### config.mk
export PLATFORM = ihp-sg13g2
export DESIGN_NAME = uart_tx_core
export DESIGN_NICKNAME = d
export VERILOG_FILES = /design/src/rtl/uart_tx_core.sv
export SDC_FILE = /design/constraint.sdc
export NUM_CORES = 1
export LEC_CHECK = 0
export BUFFER_PORTS_ARGS = -buffer_cell sg13g2_buf_4
export CELL_PAD_IN_SITES_DETAIL_PLACEMENT = 1
export CELL_PAD_IN_SITES_GLOBAL_PLACEMENT = 1
export CORE_MARGIN = 17
export CORE_UTILIZATION = 40
export DETAILED_ROUTE_END_ITERATION = 12
export PLACE_DENSITY_LB_ADDON = 0.05
export REMOVE_ABC_BUFFERS = 1
export SETUP_SLACK_MARGIN = 0.3
export SYNTH_ARGS = -nofsm -noshare
export SYNTH_HDL_FRONTEND = slang
export SYNTH_SLANG_ARGS = --single-unit
### constraint.sdc
create_clock -name clk -period 1.2 [get_ports clk]
set_clock_uncertainty 0.1 [all_clocks]
set_input_delay 0.24 -clock clk [delete_from_list [all_inputs] [get_ports clk]]
set_output_delay 0.24 -clock clk [all_outputs]
set_load 0.01 [all_outputs]
### src/rtl/uart_tx_core.sv
// Serialising UART transmitter: accepts one word per handshake and sends
// start, data LSB-first, optional parity and stop bits on tx_serial.
module uart_tx_core #(
  parameter int Word_Len     = 8,
  parameter int Clks_Per_Bit = 868,
  parameter int Parity       = 0
) (
  input  logic                clk,
  input  logic                reset,
  input  logic [Word_Len-1:0] tx_data,
  input  logic                tx_valid,
  output logic                tx_ready,
  output logic                tx_serial,
  output logic                tx_busy,
  output logic                tx_done,
  output logic [2:0]          fsm_state
);

  localparam int CNT_W = (Clks_Per_Bit > 1) ? $clog2(Clks_Per_Bit) : 1;
  localparam int IDX_W = $clog2(Word_Len);

  typedef enum logic [2:0] {
    S_IDLE   = 3'd0,
    S_START  = 3'd1,
    S_DATA   = 3'd2,
    S_PARITY = 3'd3,
    S_STOP   = 3'd4
  } state_t;

  state_t              state;
  logic [Word_Len-1:0] shift_reg;
  logic                par_bit;
  logic [CNT_W-1:0]    bit_cnt;
  logic [IDX_W-1:0]    bit_idx;
  logic                bit_last;

  assign bit_last  = (bit_cnt == CNT_W'(Clks_Per_Bit - 1));
  assign fsm_state = state;

  // Handshake: a word transfers on a rising edge where tx_valid and tx_ready
  // are both 1. tx_ready is high only in IDLE; tx_valid may stay high and
  // tx_data is ignored whenever tx_ready is low.
  always_ff @(posedge clk or negedge reset) begin
    if (!reset) begin
      state     <= S_IDLE;
      shift_reg <= '0;
      par_bit   <= 1'b0;
      bit_cnt   <= '0;
      bit_idx   <= '0;
      tx_serial <= 1'b1;
      tx_ready  <= 1'b1;
      tx_busy   <= 1'b0;
      tx_done   <= 1'b0;
    end else begin
      tx_done <= 1'b0;
      case (state)
        S_IDLE: begin
          if (tx_valid) begin
            shift_reg <= tx_data;
            par_bit   <= (Parity == 2) ? ~(^tx_data) : ^tx_data;
            bit_cnt   <= '0;
            bit_idx   <= '0;
            state     <= S_START;
            tx_serial <= 1'b0;
            tx_ready  <= 1'b0;
            tx_busy   <= 1'b1;
          end
        end
        S_START: begin
          if (bit_last) begin
            bit_cnt   <= '0;
            state     <= S_DATA;
            tx_serial <= shift_reg[0];
          end else begin
            bit_cnt <= bit_cnt + 1'b1;
          end
        end
        S_DATA: begin
          if (bit_last) begin
            bit_cnt   <= '0;
            shift_reg <= shift_reg >> 1;
            if (bit_idx == IDX_W'(Word_Len - 1)) begin
              bit_idx <= '0;
              if (Parity != 0) begin
                state     <= S_PARITY;
                tx_serial <= par_bit;
              end else begin
                state     <= S_STOP;
                tx_serial <= 1'b1;
              end
            end else begin
              // Registered line: present the next bit as the shift happens.
              bit_idx   <= bit_idx + 1'b1;
              tx_serial <= shift_reg[1];
            end
          end else begin
            bit_cnt <= bit_cnt + 1'b1;
          end
        end
        S_PARITY: begin
          if (bit_last) begin
            bit_cnt   <= '0;
            state     <= S_STOP;
            tx_serial <= 1'b1;
          end else begin
            bit_cnt <= bit_cnt + 1'b1;
          end
        end
        S_STOP: begin
          if (bit_last) begin
            bit_cnt  <= '0;
            state    <= S_IDLE;
            tx_ready <= 1'b1;
            tx_busy  <= 1'b0;
            tx_done  <= 1'b1;
          end else begin
            bit_cnt <= bit_cnt + 1'b1;
          end
        end
        default: begin
          state     <= S_IDLE;
          tx_serial <= 1'b1;
          tx_ready  <= 1'b1;
          tx_busy   <= 1'b0;
        end
      endcase
    end
  end

endmodule

After elaboration in Yosys (flattened, before gate mapping)
Index checks and enable logic that the tools add are counted.

storage, ports and cells
  memory bits (read-only) = 0
  memories = 0
  output and inout port bits = 7
  register bits after elaboration = 28
  logic and storage cells = 63
  bits in latches = 0
  RAM bits = 0

cells by class
  reduce and logical (&&, ||, !) cells = 10
  $lt $le $gt $ge = 0
  bitwise gates (word level) = 2
  mux-type cells = 29
  divide/modulo/power cells = 0
  add/sub/neg operators = 2
  eq/ne operators = 12
  shifts and indexed selects = 0
  $mul = 0

operator list
  cell                                           number
  two-way mux 3 bit                              9
  two-way mux 10 bit                             2
  case mux 10 bit (2 select lines)               1
  two-way mux 8 bit                              2
  case mux 8 bit (2 select lines)                1
  case mux 3 bit (5 select lines)                1
  inequality test 2 bit, second input constant   6
  adder 10 x 1 -> 10 bit, second input constant  1
  == test 10 bit, second input constant          1
  two-way mux 1 bit                              9
  == test 3 x 2 -> 1 bit, second input constant  2
  == test 3 bit, second input constant           2
  case mux 1 bit (3 select lines)                2
  case mux 3 bit (2 select lines)                1
  AND reduction 3 bit                            2
  AND reduction 6 bit                            1
  case mux 1 bit (5 select lines)                1
  AND reduction 5 bit                            1
  nonzero test 2 bit                             2
  OR reduction 4 bit                             1
  adder 3 x 1 -> 3 bit, second input constant    1
  == test 3 x 1 -> 1 bit, second input constant  1
  logical NOT 3 bit                              1
  OR reduction 3 bit                             1
  2 further kinds                                3

Longest topological paths before layout
Gate-level depths: netlist (run 1).

  depth in word-level cells = 4
  mapped depth = 8
  mapped depth without buffers = 5

Least setup slack after synthesis (run 1)
OpenSTA, ideal clock, no wires.

  path kind = register to register
  start point = reg bit_cnt[0]
  end point = reg shift_reg[1]
  stages on the path, launching flop included = 9
  period minus slack after synthesis = 1.190 ns
  path slack = 0.010 ns
  library setup time = 0.126 ns
  required time = 0.974 ns
  arrival time = 0.963 ns
  cell sequence = dfrbpq_1 -> buf_8 -> nand4_1 -> nor4_2 -> a21o_1 -> buf_8 -> buf_8 -> nand2_1 -> o21ai_1

on the way
  word-level cells in the longest chain between the ends = 3

ends and longest elaborated chain
  item                                    RTL line  text
  start: declaration                      33        logic [CNT_W-1:0] bit_cnt;
  start signal: assignment                75        bit_cnt <= bit_cnt + 1'b1;
  start signal: assignment                97        bit_cnt <= bit_cnt + 1'b1;
  start signal: assignment                106       bit_cnt <= bit_cnt + 1'b1;
  == test 10 bit                          37        assign bit_last = (bit_cnt == CNT_W'(Clks_Per_Bit - 1));
  inequality test 2 bit (no source line)  -
  AND reduction 3 bit (no source line)    -
  end signal: assignment                  59        shift_reg <= tx_data;
  end signal: assignment                  81        shift_reg <= shift_reg >> 1;
  end: declaration                        31        logic [Word_Len-1:0] shift_reg;

Every way passes these cells.
A chain may end at the register's enable or synchronous reset.

Worst setup path in the final report (run 1)
  start point = reg bit_cnt[4]
  end point = reg bit_idx[1]

on the way
  word-level cells in the longest chain between the ends = 3

ends and longest elaborated chain
  item                                    RTL line  text
  == test 10 bit                          37
  inequality test 2 bit (no source line)  -
  AND reduction 3 bit (no source line)    -
  end signal: assignment                  93        bit_idx <= bit_idx + 1'b1;
  end: declaration                        34        logic [IDX_W-1:0] bit_idx;

Every way passes these cells.

==> results of run 1 <==
## worst max-delay path by stage
stage / startpoint / end / slack (ns)
4_1_cts: bit_cnt[6]$_DFFE_PN0P_ / bit_idx[1]$_DFFE_PN0P_ / -0.03
3_3_place_gp: bit_cnt[6]$_DFFE_PN0P_ / bit_cnt[2]$_DFFE_PN0P_ / -0.04
6_report: bit_cnt[4]$_DFFE_PN0P_ / bit_idx[1]$_DFFE_PN0P_ / -0.02
2_1_floorplan: bit_cnt[0]$_DFFE_PN0P_ / shift_reg[1]$_DFFE_PN0P_ / -0.23
5_1_grt: bit_cnt[0]$_DFFE_PN0P_ / bit_idx[1]$_DFFE_PN0P_ / -0.1
3_5_place_dp: bit_cnt[3]$_DFFE_PN0P_ / bit_cnt[8]$_DFFE_PN0P_ / -0.06
## layout make-up
cell class                      count  area share [%]
Clock buffer                        5           1.759
Inverter                            7          0.9675
Timing Repair Buffer               91           30.78
Multi-Input combinational cell    131           32.94
Sequential cell                    28           33.55
## repair_timing
item | CTS | global route
endpoints found under the setup margin | 31 | 34
cloned | 0 | 0
setup buffers | 11 | 26
pin swaps | 19 | 12
resized for setup | 54 | 27
## layer usage
| layer | track usage (%) | up-vias | part of all wire [%] |
|---|---|---|---|
| Metal1 | - | 802 | - |
| Metal2 | 16.84 | 703 | 60 |
| Metal3 | 9.117 | 14 | 39 |
| Metal4 | 0 | 0 | 1.0 |
| Metal5 | 0 | - | 0 |
## cells in the final DEF, fill, tap and decap left out, drive strengths merged, types with 4 or more instances in the layout
master	netlist	routed
buf	12	96
dfrbpq	28	28
a21oi	27	27
nand2	19	19
nor2	17	17
o21ai	12	12
nor2b	8	8
inv	7	7
and2	6	6
xor2	5	5
nand3	5	5
nand4	4	4
mux2	4	4
## per-stage QoR
stage / instances / setup slack, ns
6_report: 262 / -0.01822
5_1_grt: 262 / -0.09960
4_1_cts: 236 / -0.02963
3_5_place_dp: 220 / -0.06207
3_3_place_gp: 220 / -0.04432
2_1_floorplan: 166 / -0.2308
## logic make-up after synthesis
logic type | after synthesis | synth area share [%]
compound gates | 44 | 14.66
mux | 4 | 2.549
flops | 28 | 48.18
buf+inv | 19 | 7.075
xor+xnor | 7 | 3.569
simple gates | 76 | 23.96
## worst register-to-register path, delay by kind of cell (launching register included)
kind	cells	stage delay, ns
DFF	1	0.19
AOI/OAI and AO/OA	1	0.11
buffers and inverters	2	0.25
and+or+nand+nor	3	0.33
muxes	1	0.13
## power groups by stage
stage / logic (mW) / registers (mW) / clock network [mW]
6_report: 0.0676 / 1.25 / 0.366
5_1_grt: 0.0748 / 1.25 / 0.412
4_1_cts: 0.0650 / 1.24 / 0.379
3_5_place_dp: 0.0635 / 1.26 / 0
3_3_place_gp: 0.0608 / 1.26 / 0
2_1_floorplan: 0.0204 / 1.26 / 0
==> impl_metrics.env, run 1 <==
export IMPL_dr_pass1_iters=4
export IMPL_grt_pass1_vias=1539
export IMPL_clkPwrFrac_pct=21.8
export IMPL_start_util_pct=42.69
export IMPL_cts_made_buffers=5
export IMPL_grt_ovfl_total=0
export IMPL_port_buffers=17
export IMPL_start_kind="flip-flop"
export IMPL_violations="negative setup slack"
export IMPL_synth_seq_area_share_pct=48.18
export IMPL_hp_class="input port to flip-flop"
export IMPL_cp_required_ns=1.20
export IMPL_timing_rr_start="bit_cnt[4]$_DFFE_PN0P_"
export IMPL_drtIter0Drc=92
export IMPL_fill_cells=432
export IMPL_clockBufferDepth=2
export IMPL_setup_tns_ns=-0.06750
export IMPL_top_level_ports=18
export IMPL_ant_nets=0
export IMPL_dpl_cell_area_sq_mm=0.003222
export IMPL_ir_worst_vdd_uv=2481
export IMPL_r2r_end="bit_idx[1]$_DFFE_PN0P_"
export IMPL_synth_seq_cells=28
export IMPL_path_clk_slew_ns=0.06
export IMPL_design_core_area_sq_mm=0.006668
export IMPL_place_gp_congestion=0.4869
export IMPL_reg2reg_depth=7
export IMPL_power_frac_seq_pct=74.2
export IMPL_synth_area_sq_mm=0.002847
export IMPL_wl_per_cell_um=25.08
export IMPL_dpl_hpwl_um=4113
export IMPL_cts_tree="done"
export IMPL_whs_ns=0.1155
export IMPL_leakage_nw=167.8
export IMPL_final_max_slew_violation_count=0
export IMPL_crit_chain="or2_1 > nor4_2 > buf_2 > buf_4 > nand2_2 > mux2_1 > a21o_1"
export IMPL_synth_largest_area_cell="dfrbpq_1"
export IMPL_largest_reg_flops=10
export IMPL_route_vias_total=1519
export IMPL_diodes=0
export IMPL_reg2reg_setup_slack_ns=-0.02
export IMPL_wl_metal4_um=66
export IMPL_cpPeakStageDelay_ns=0.19
export IMPL_finalCriticalPeriod_ns=1.218
export IMPL_cts_root_buf="buf_4"
export IMPL_power_total_mw=1.680
export IMPL_drive_gt1_share_pct=30.92
export IMPL_netlist_instances=178
export IMPL_taps=0
export IMPL_drv_fanout=0
export IMPL_seqCellArea_sq_mm=0.001384
export IMPL_multiInputGateArea_sq_mm=0.001359
export IMPL_fmax_mhz=820.9
export IMPL_synth_most_common_cell="dfrbpq_1"
export IMPL_grt_pass1_wl_um=9871
export IMPL_metal3_length_um=2566
export IMPL_cp_depth=7
export IMPL_grt_total_usage_pct=6.251
export IMPL_drc_errors=0
export IMPL_synthTopCellsByCount="dfrbpq_1, a21oi_1, nand2_1, nor2_1, o21ai_1"
export IMPL_synth_top_area_share_pct=48.18
export IMPL_synth_avg_cell_area_sq_um=15.99
export IMPL_setup_viol=8
export IMPL_hold_depth=3
export IMPL_dieArea_sq_mm=0.01401
export IMPL_finalInstanceArea_sq_mm=0.004126
export IMPL_status="finished with violations"
export IMPL_path_delay_family="simple AND/OR/NAND/NOR gates"
export IMPL_end_kind="flip-flop"
export IMPL_min_from="tx_data[7]"
export IMPL_die_h_um=118.4
export IMPL_htree_levels=2
export IMPL_slowest_stage="dfrbpq_1"
export IMPL_area_growth_pct=44.93
export IMPL_fin_ws_ns=-0.01822
export IMPL_wl_metal2_um=3939
export IMPL_vias_per_cell=5.798
export IMPL_tightest_slew_ns=0.2413
export IMPL_p_sw_share_pct=14.83
export IMPL_worst_setup_path_type="flip-flop to flip-flop"
export IMPL_grt_max_degree=9
export IMPL_arrival_ns=1.21
export IMPL_ys_warn_count=1
export IMPL_yosysUniqueCellTypes=32
export IMPL_clk_latency_ns=0.20
export IMPL_drt_total_wl_um=6572
export IMPL_dieWidth_um=118.4
export IMPL_rsz0062_at_grt="yes"
export IMPL_p_int_mw=1.430
export IMPL_finalHoldViolCount=0
export IMPL_final_util_pct=61.88
export IMPL_maxCapViolations=0
export IMPL_crit_buf_inv=2
export IMPL_powerDensity_mw_per_mm2=407.1
export IMPL_slew_headroom_pct=90.37
export IMPL_antenna_found_initial=0
export IMPL_fin_crit_sh_pct=101.5
export IMPL_hold_end="shift_reg[7]$_DFFE_PN0P_"
export IMPL_rows=21
export IMPL_switchingPower_mw=0.2491
export IMPL_fin_nets=275
export IMPL_critPathMaxFanout=7
export IMPL_synth_area_leaders="dfrbpq_1, a21oi_1, nand2_1"
export IMPL_power_frac_comb_pct=4.0
export IMPL_cts_sinks=28
export IMPL_cts_hold_buf=0
export IMPL_yosys_most_used_dff="dfrbpq_1"
No activity file was read; power rests on OpenSTA's default activity.
==> run 2, diff against run 1 <==
--- a/config.mk
+++ b/config.mk
@@ -5,15 +5,16 @@
 export SDC_FILE = /design/constraint.sdc
 export NUM_CORES = 1
 export LEC_CHECK = 0
-export BUFFER_PORTS_ARGS = -buffer_cell sg13g2_buf_4
 export CELL_PAD_IN_SITES_DETAIL_PLACEMENT = 1
 export CELL_PAD_IN_SITES_GLOBAL_PLACEMENT = 1
 export CORE_MARGIN = 17
 export CORE_UTILIZATION = 40
 export DETAILED_ROUTE_END_ITERATION = 12
+export DONT_BUFFER_PORTS = 1
 export PLACE_DENSITY_LB_ADDON = 0.05
 export REMOVE_ABC_BUFFERS = 1
 export SETUP_SLACK_MARGIN = 0.3
+export SLEW_MARGIN = 10
 export SYNTH_ARGS = -nofsm -noshare
 export SYNTH_HDL_FRONTEND = slang
 export SYNTH_SLANG_ARGS = --single-unit
==> impl_metrics.env, run 2 (synthesized netlist as in run 1, its figures left out) <==
export IMPL_status="finished with violations"
export IMPL_violations="negative setup slack"
export IMPL_crit_chain="nand4_1 > nor4_2 > buf_4 > nand2_2 > a22oi_1 > buf_8 > nor2_1"
export IMPL_ir_worst_vdd_uv=8325
export IMPL_power_total_mw=1.634
export IMPL_dieWidth_um=118.4
export IMPL_grt_total_usage_pct=5.929
export IMPL_start_kind="flip-flop"
export IMPL_dr_pass1_iters=4
export IMPL_final_max_slew_violation_count=0
export IMPL_rsz0062_at_grt="yes"
export IMPL_maxCapViolations=0
export IMPL_setup_viol=20
export IMPL_grt_pass1_vias=1527
export IMPL_antenna_found_initial=0
export IMPL_dieArea_sq_mm=0.01401
export IMPL_fin_nets=240
export IMPL_drc_errors=0
export IMPL_drtIter0Drc=95
export IMPL_path_delay_family="simple AND/OR/NAND/NOR gates"
export IMPL_grt_ovfl_total=0
export IMPL_place_gp_congestion=0.4768
export IMPL_grt_pass1_wl_um=9381
export IMPL_finalHoldViolCount=0
export IMPL_largest_reg_flops=10
export IMPL_grtUsagemetal4_pct=0
export IMPL_path_clk_slew_ns=0.06
export IMPL_cts_made_buffers=5
export IMPL_rows=21
export IMPL_final_util_pct=54.15
export IMPL_powerDensity_mw_per_mm2=452.6
export IMPL_metal3_usage_pct=9.040
export IMPL_busiest_layer="Metal2"
export IMPL_top_level_ports=18
export IMPL_finalCriticalPeriod_ns=1.300
export IMPL_worst_setup_path_type="flip-flop to flip-flop"
export IMPL_fmax_mhz=769.1
export IMPL_drv_fanout=0
export IMPL_cts_sinks=28
export IMPL_leakage_nw=193.4
export IMPL_use_metal2_pct=15.46
export IMPL_critPathMaxFanout=8
export IMPL_diodes=0
export IMPL_layout_common_cells="buf_1, a21oi_1, dfrbpq_1, nand2_1, buf_8"
export IMPL_die_h_um=118.4
export IMPL_clk_latency_ns=0.20
export IMPL_ant_nets=0
export IMPL_arrival_ns=1.29
export IMPL_end_kind="flip-flop"
export IMPL_hp_class="input port to async pin"
export IMPL_htree_levels=2
export IMPL_grt_max_degree=29
export IMPL_fin_crit_sh_pct=108.4
export IMPL_route_vias_total=1398
export IMPL_dpl_hpwl_um=3857
export IMPL_drive_gt1_share_pct=27.75
export IMPL_cts_tree="done"
export IMPL_drt_total_wl_um=5821
export IMPL_vias_per_cell=6.159
export IMPL_taps=0
export IMPL_start_util_pct=42.69
export IMPL_fin_ws_ns=-0.1002
export IMPL_cts_root_buf="buf_4"
export IMPL_slowest_stage="dfrbpq_1"
export IMPL_cts_hold_buf=0
export IMPL_port_buffers=0
export IMPL_area_growth_pct=26.83
export IMPL_clockBufferDepth=2
export IMPL_tightest_slew_ns=0.2090
export IMPL_slew_headroom_pct=91.66
export IMPL_design_core_area_sq_mm=0.006668
export IMPL_cp_required_ns=1.19
export IMPL_cpPeakStageDelay_ns=0.20
export IMPL_wl_per_cell_um=25.64
export IMPL_mostFrequentLayoutCell="buf_1"
export IMPL_crit_buf_inv=2
run 2: final cells by class:
type	instances	area [sq um]
fill	451	3057
sequential	28	1381
multi-input combinational	131	1361
timing repair buffer	56	758.4
clock buffer	5	72.58
inverter	7	38.10
run 2: power by group:
group / internal [mW] / total (mW) / switching (mW)
clock: 0.155 / 0.361 / 0.206
combinational: 0.0150 / 0.0272 / 0.0122
sequential: 1.24 / 1.25 / 0.00688
total: 1.41 / 1.63 / 0.225
run 2: timing repair:
item / CTS / global route
gates cloned: 0 / 0
endpoints found under the setup margin: 31 / 31
resized for setup: 47 / 13
hold endpoints to repair: 0 / 0
pin swaps: 16 / 6
setup buffers: 16 / 6
run 2: through the flow:
step,setup TNS [ns],worst slack (ns),hold slack [ns],cell area (sq um),instances
4_1_cts,-0.3539,-0.03344,0.03131,3462,221
3_3_place_gp,-0.3420,-0.07191,0.1874,2961,200
6_report,-1.203,-0.1002,0.03310,3611,227
5_1_grt,-2.673,-0.1626,0.02305,3611,227
2_1_floorplan,-3.397,-0.2308,0.1768,2684,166
3_5_place_dp,-1.199,-0.1588,0.1931,2961,200
run 2: final timing paths:
path                                           from                        to  slack, ns  cells after the start
setup / recovery             bit_cnt[6]$_DFFE_PN0P_    bit_cnt[2]$_DFFE_PN0P_      -0.10                      7
hold / removal                                reset  shift_reg[1]$_DFFE_PN0P_       0.03                      0
setup reg to reg             bit_cnt[6]$_DFFE_PN0P_    bit_cnt[2]$_DFFE_PN0P_      -0.10                      7
hold reg to reg            shift_reg[7]$_DFFE_PN0P_  shift_reg[7]$_DFFE_PN0P_       0.20                      2
max in group asynchronous                     reset    bit_cnt[9]$_DFFE_PN0P_       0.93                      0
min in group clk                         tx_data[7]  shift_reg[7]$_DFFE_PN0P_       0.04                      2
run 2: per-layer routing:
metal	part of all wire [%]	wire [um]
Metal5	0	0
Metal3	40	2356
Metal2	59	3411
Metal4	0.89	52
==> run 3, diff against run 2 <==
--- a/config.mk
+++ b/config.mk
@@ -11,6 +11,7 @@
 export CORE_UTILIZATION = 40
 export DETAILED_ROUTE_END_ITERATION = 12
 export DONT_BUFFER_PORTS = 1
+export HOLD_SLACK_MARGIN = 0.1
 export PLACE_DENSITY_LB_ADDON = 0.05
 export REMOVE_ABC_BUFFERS = 1
 export SETUP_SLACK_MARGIN = 0.3
==> impl_metrics.env, run 3 (synthesized netlist as in run 1, its figures left out) <==
export IMPL_status="finished with violations"
export IMPL_violations="negative setup slack"
export IMPL_drive_gt1_share_pct=33.48
export IMPL_mostFrequentLayoutCell="buf_1"
export IMPL_reg2reg_depth=8
export IMPL_port_buffers=0
export IMPL_grt_pass1_vias=1560
export IMPL_die_h_um=118.4
export IMPL_path_clk_slew_ns=0.06
export IMPL_start_kind="flip-flop"
export IMPL_powerDensity_mw_per_mm2=442.5
export IMPL_grt_pass1_wl_um=9590
export IMPL_critPathMaxFanout=8
export IMPL_fin_nets=240
export IMPL_arrival_ns=1.25
export IMPL_ant_nets=0
export IMPL_top_level_ports=18
export IMPL_drtIter0Drc=87
export IMPL_rsz0062_at_grt="yes"
export IMPL_finalHoldViolCount=0
export IMPL_timing_rr_start="bit_cnt[6]$_DFFE_PN0P_"
export IMPL_area_growth_pct=30.34
export IMPL_final_util_pct=55.65
export IMPL_diodes=0
export IMPL_vias_per_cell=6.242
export IMPL_leakage_nw=189.6
export IMPL_grt_max_degree=29
export IMPL_largest_reg_flops=10
export IMPL_tightest_slew_ns=0.2006
export IMPL_dpl_hpwl_um=3857
export IMPL_fmax_mhz=789.1
export IMPL_drc_errors=0
export IMPL_clk_latency_ns=0.20
export IMPL_cts_sinks=28
export IMPL_clockBufferDepth=2
export IMPL_dieArea_sq_mm=0.01401
export IMPL_start_util_pct=42.69
export IMPL_place_gp_congestion=0.4768
export IMPL_worst_setup_path_type="flip-flop to flip-flop"
export IMPL_dieWidth_um=118.4
export IMPL_ir_worst_vdd_uv=7803
export IMPL_grt_total_usage_pct=6.068
export IMPL_cts_root_buf="buf_4"
export IMPL_fin_ws_ns=-0.06731
export IMPL_finalCriticalPeriod_ns=1.267
export IMPL_taps=0
export IMPL_maxCapViolations=0
export IMPL_rows=21
export IMPL_wl_per_cell_um=26.93
export IMPL_dr_pass1_iters=4
export IMPL_cp_startpoint="bit_cnt[6]$_DFFE_PN0P_"
export IMPL_route_vias_total=1417
export IMPL_drv_fanout=0
export IMPL_htree_levels=2
export IMPL_antenna_found_initial=0
export IMPL_cts_made_buffers=5
export IMPL_final_max_slew_violation_count=0
export IMPL_dp_cells=200
export IMPL_hp_class="input port to async pin"
export IMPL_r2r_end="shift_reg[6]$_DFFE_PN0P_"
export IMPL_slew_headroom_pct=92.00
export IMPL_reg2reg_setup_slack_ns=-0.07
export IMPL_end_kind="flip-flop"
export IMPL_layout_common_cells="buf_1, dfrbpq_1, a21oi_1, buf_8, o21ai_1"
export IMPL_cts_tree="done"
export IMPL_cp_endpoint="shift_reg[6]$_DFFE_PN0P_"
export IMPL_cp_required_ns=1.18
export IMPL_design_core_area_sq_mm=0.006668
export IMPL_fin_crit_sh_pct=105.6
export IMPL_drt_total_wl_um=6114
export IMPL_cts_hold_buf=2
export IMPL_fill_cells=443
export IMPL_stdcell_count=227
export IMPL_grt_ovfl_total=0
export IMPL_setup_viol=15
run 3: cell types whose count changed in the layout (fill, tap and decap cells not counted), sizes merged:
cell / change
buf: -2
dlygate4sd3: +2
run 3: metrics by stage:
step | TNS, ns | area [sq um] | hold WS (ns) | power [mW] | worst slack, ns
final | -0.6772 | 3710 | 0.03490 | 1.642 | -0.06731
after floorplan | -3.397 | 2684 | 0.1768 | 1.278 | -0.2308
after global routing | -1.833 | 3710 | 0.02297 | 1.690 | -0.1384
after global placement | -0.3420 | 2961 | 0.1874 | 1.282 | -0.07191
after CTS | -0.3539 | 3495 | 0.03982 | 1.650 | -0.03344
after detailed placement | -1.199 | 2961 | 0.1931 | 1.283 | -0.1588
run 3: worst max-delay path, cell delays in order, from the launching register on:
cell and delay, ns:
dfrbpq_1 0.20, nand4_1 0.16, nor4_2 0.12, buf_2 0.14, buf_2 0.09, a21o_2 0.15
buf_8 0.11, nor2_2 0.04, a21oi_2 0.05
run 3: worst min path at each step:
stage | from | end | slack [ns] | depth (start not counted)
after floorplan | shift_reg[7]$_DFFE_PN0P_ | shift_reg[7]$_DFFE_PN0P_ | 0.18 | 2
after global routing | reset | shift_reg[5]$_DFFE_PN0P_ | 0.02 | 0
after detailed placement | shift_reg[7]$_DFFE_PN0P_ | shift_reg[7]$_DFFE_PN0P_ | 0.19 | 2
after global placement | shift_reg[7]$_DFFE_PN0P_ | shift_reg[7]$_DFFE_PN0P_ | 0.19 | 2
after CTS | reset | shift_reg[5]$_DFFE_PN0P_ | 0.04 | 0
final | reset | shift_reg[1]$_DFFE_PN0P_ | 0.03 | 0
run 3: layout make-up:
cell class / count / area [sq um] / share of cell area [%]
repair buffers: 56 / 802.0 / 21.61
inverters: 7 / 38.10 / 1.027
clock buffers: 5 / 72.58 / 1.956
multi-input cells: 131 / 1415 / 38.14
flip-flops and latches: 28 / 1383 / 37.26
run 3: repair_timing:
action | in CTS | in global routing
pin swaps | 16 | 13
endpoints found under the setup margin | 31 | 31
resized for setup | 47 | 27
setup buffers | 16 | 4
endpoints found under the hold margin | 30 | 28
run 3: report_power, final:
group          switching [mW]  internal [mW]  total [mW]
clock network           0.208          0.155       0.363
logic                  0.0140         0.0188      0.0328
registers             0.00687           1.24        1.25
total                   0.229           1.41        1.64
run 3: metal layers:
metal   track usage, %  wire (um)  part of all wire [%]
Metal2           15.79       3527                    58
Metal3           9.168       2477                    41
Metal4          0.1350        102                   1.7
Metal5               0          7                  0.11
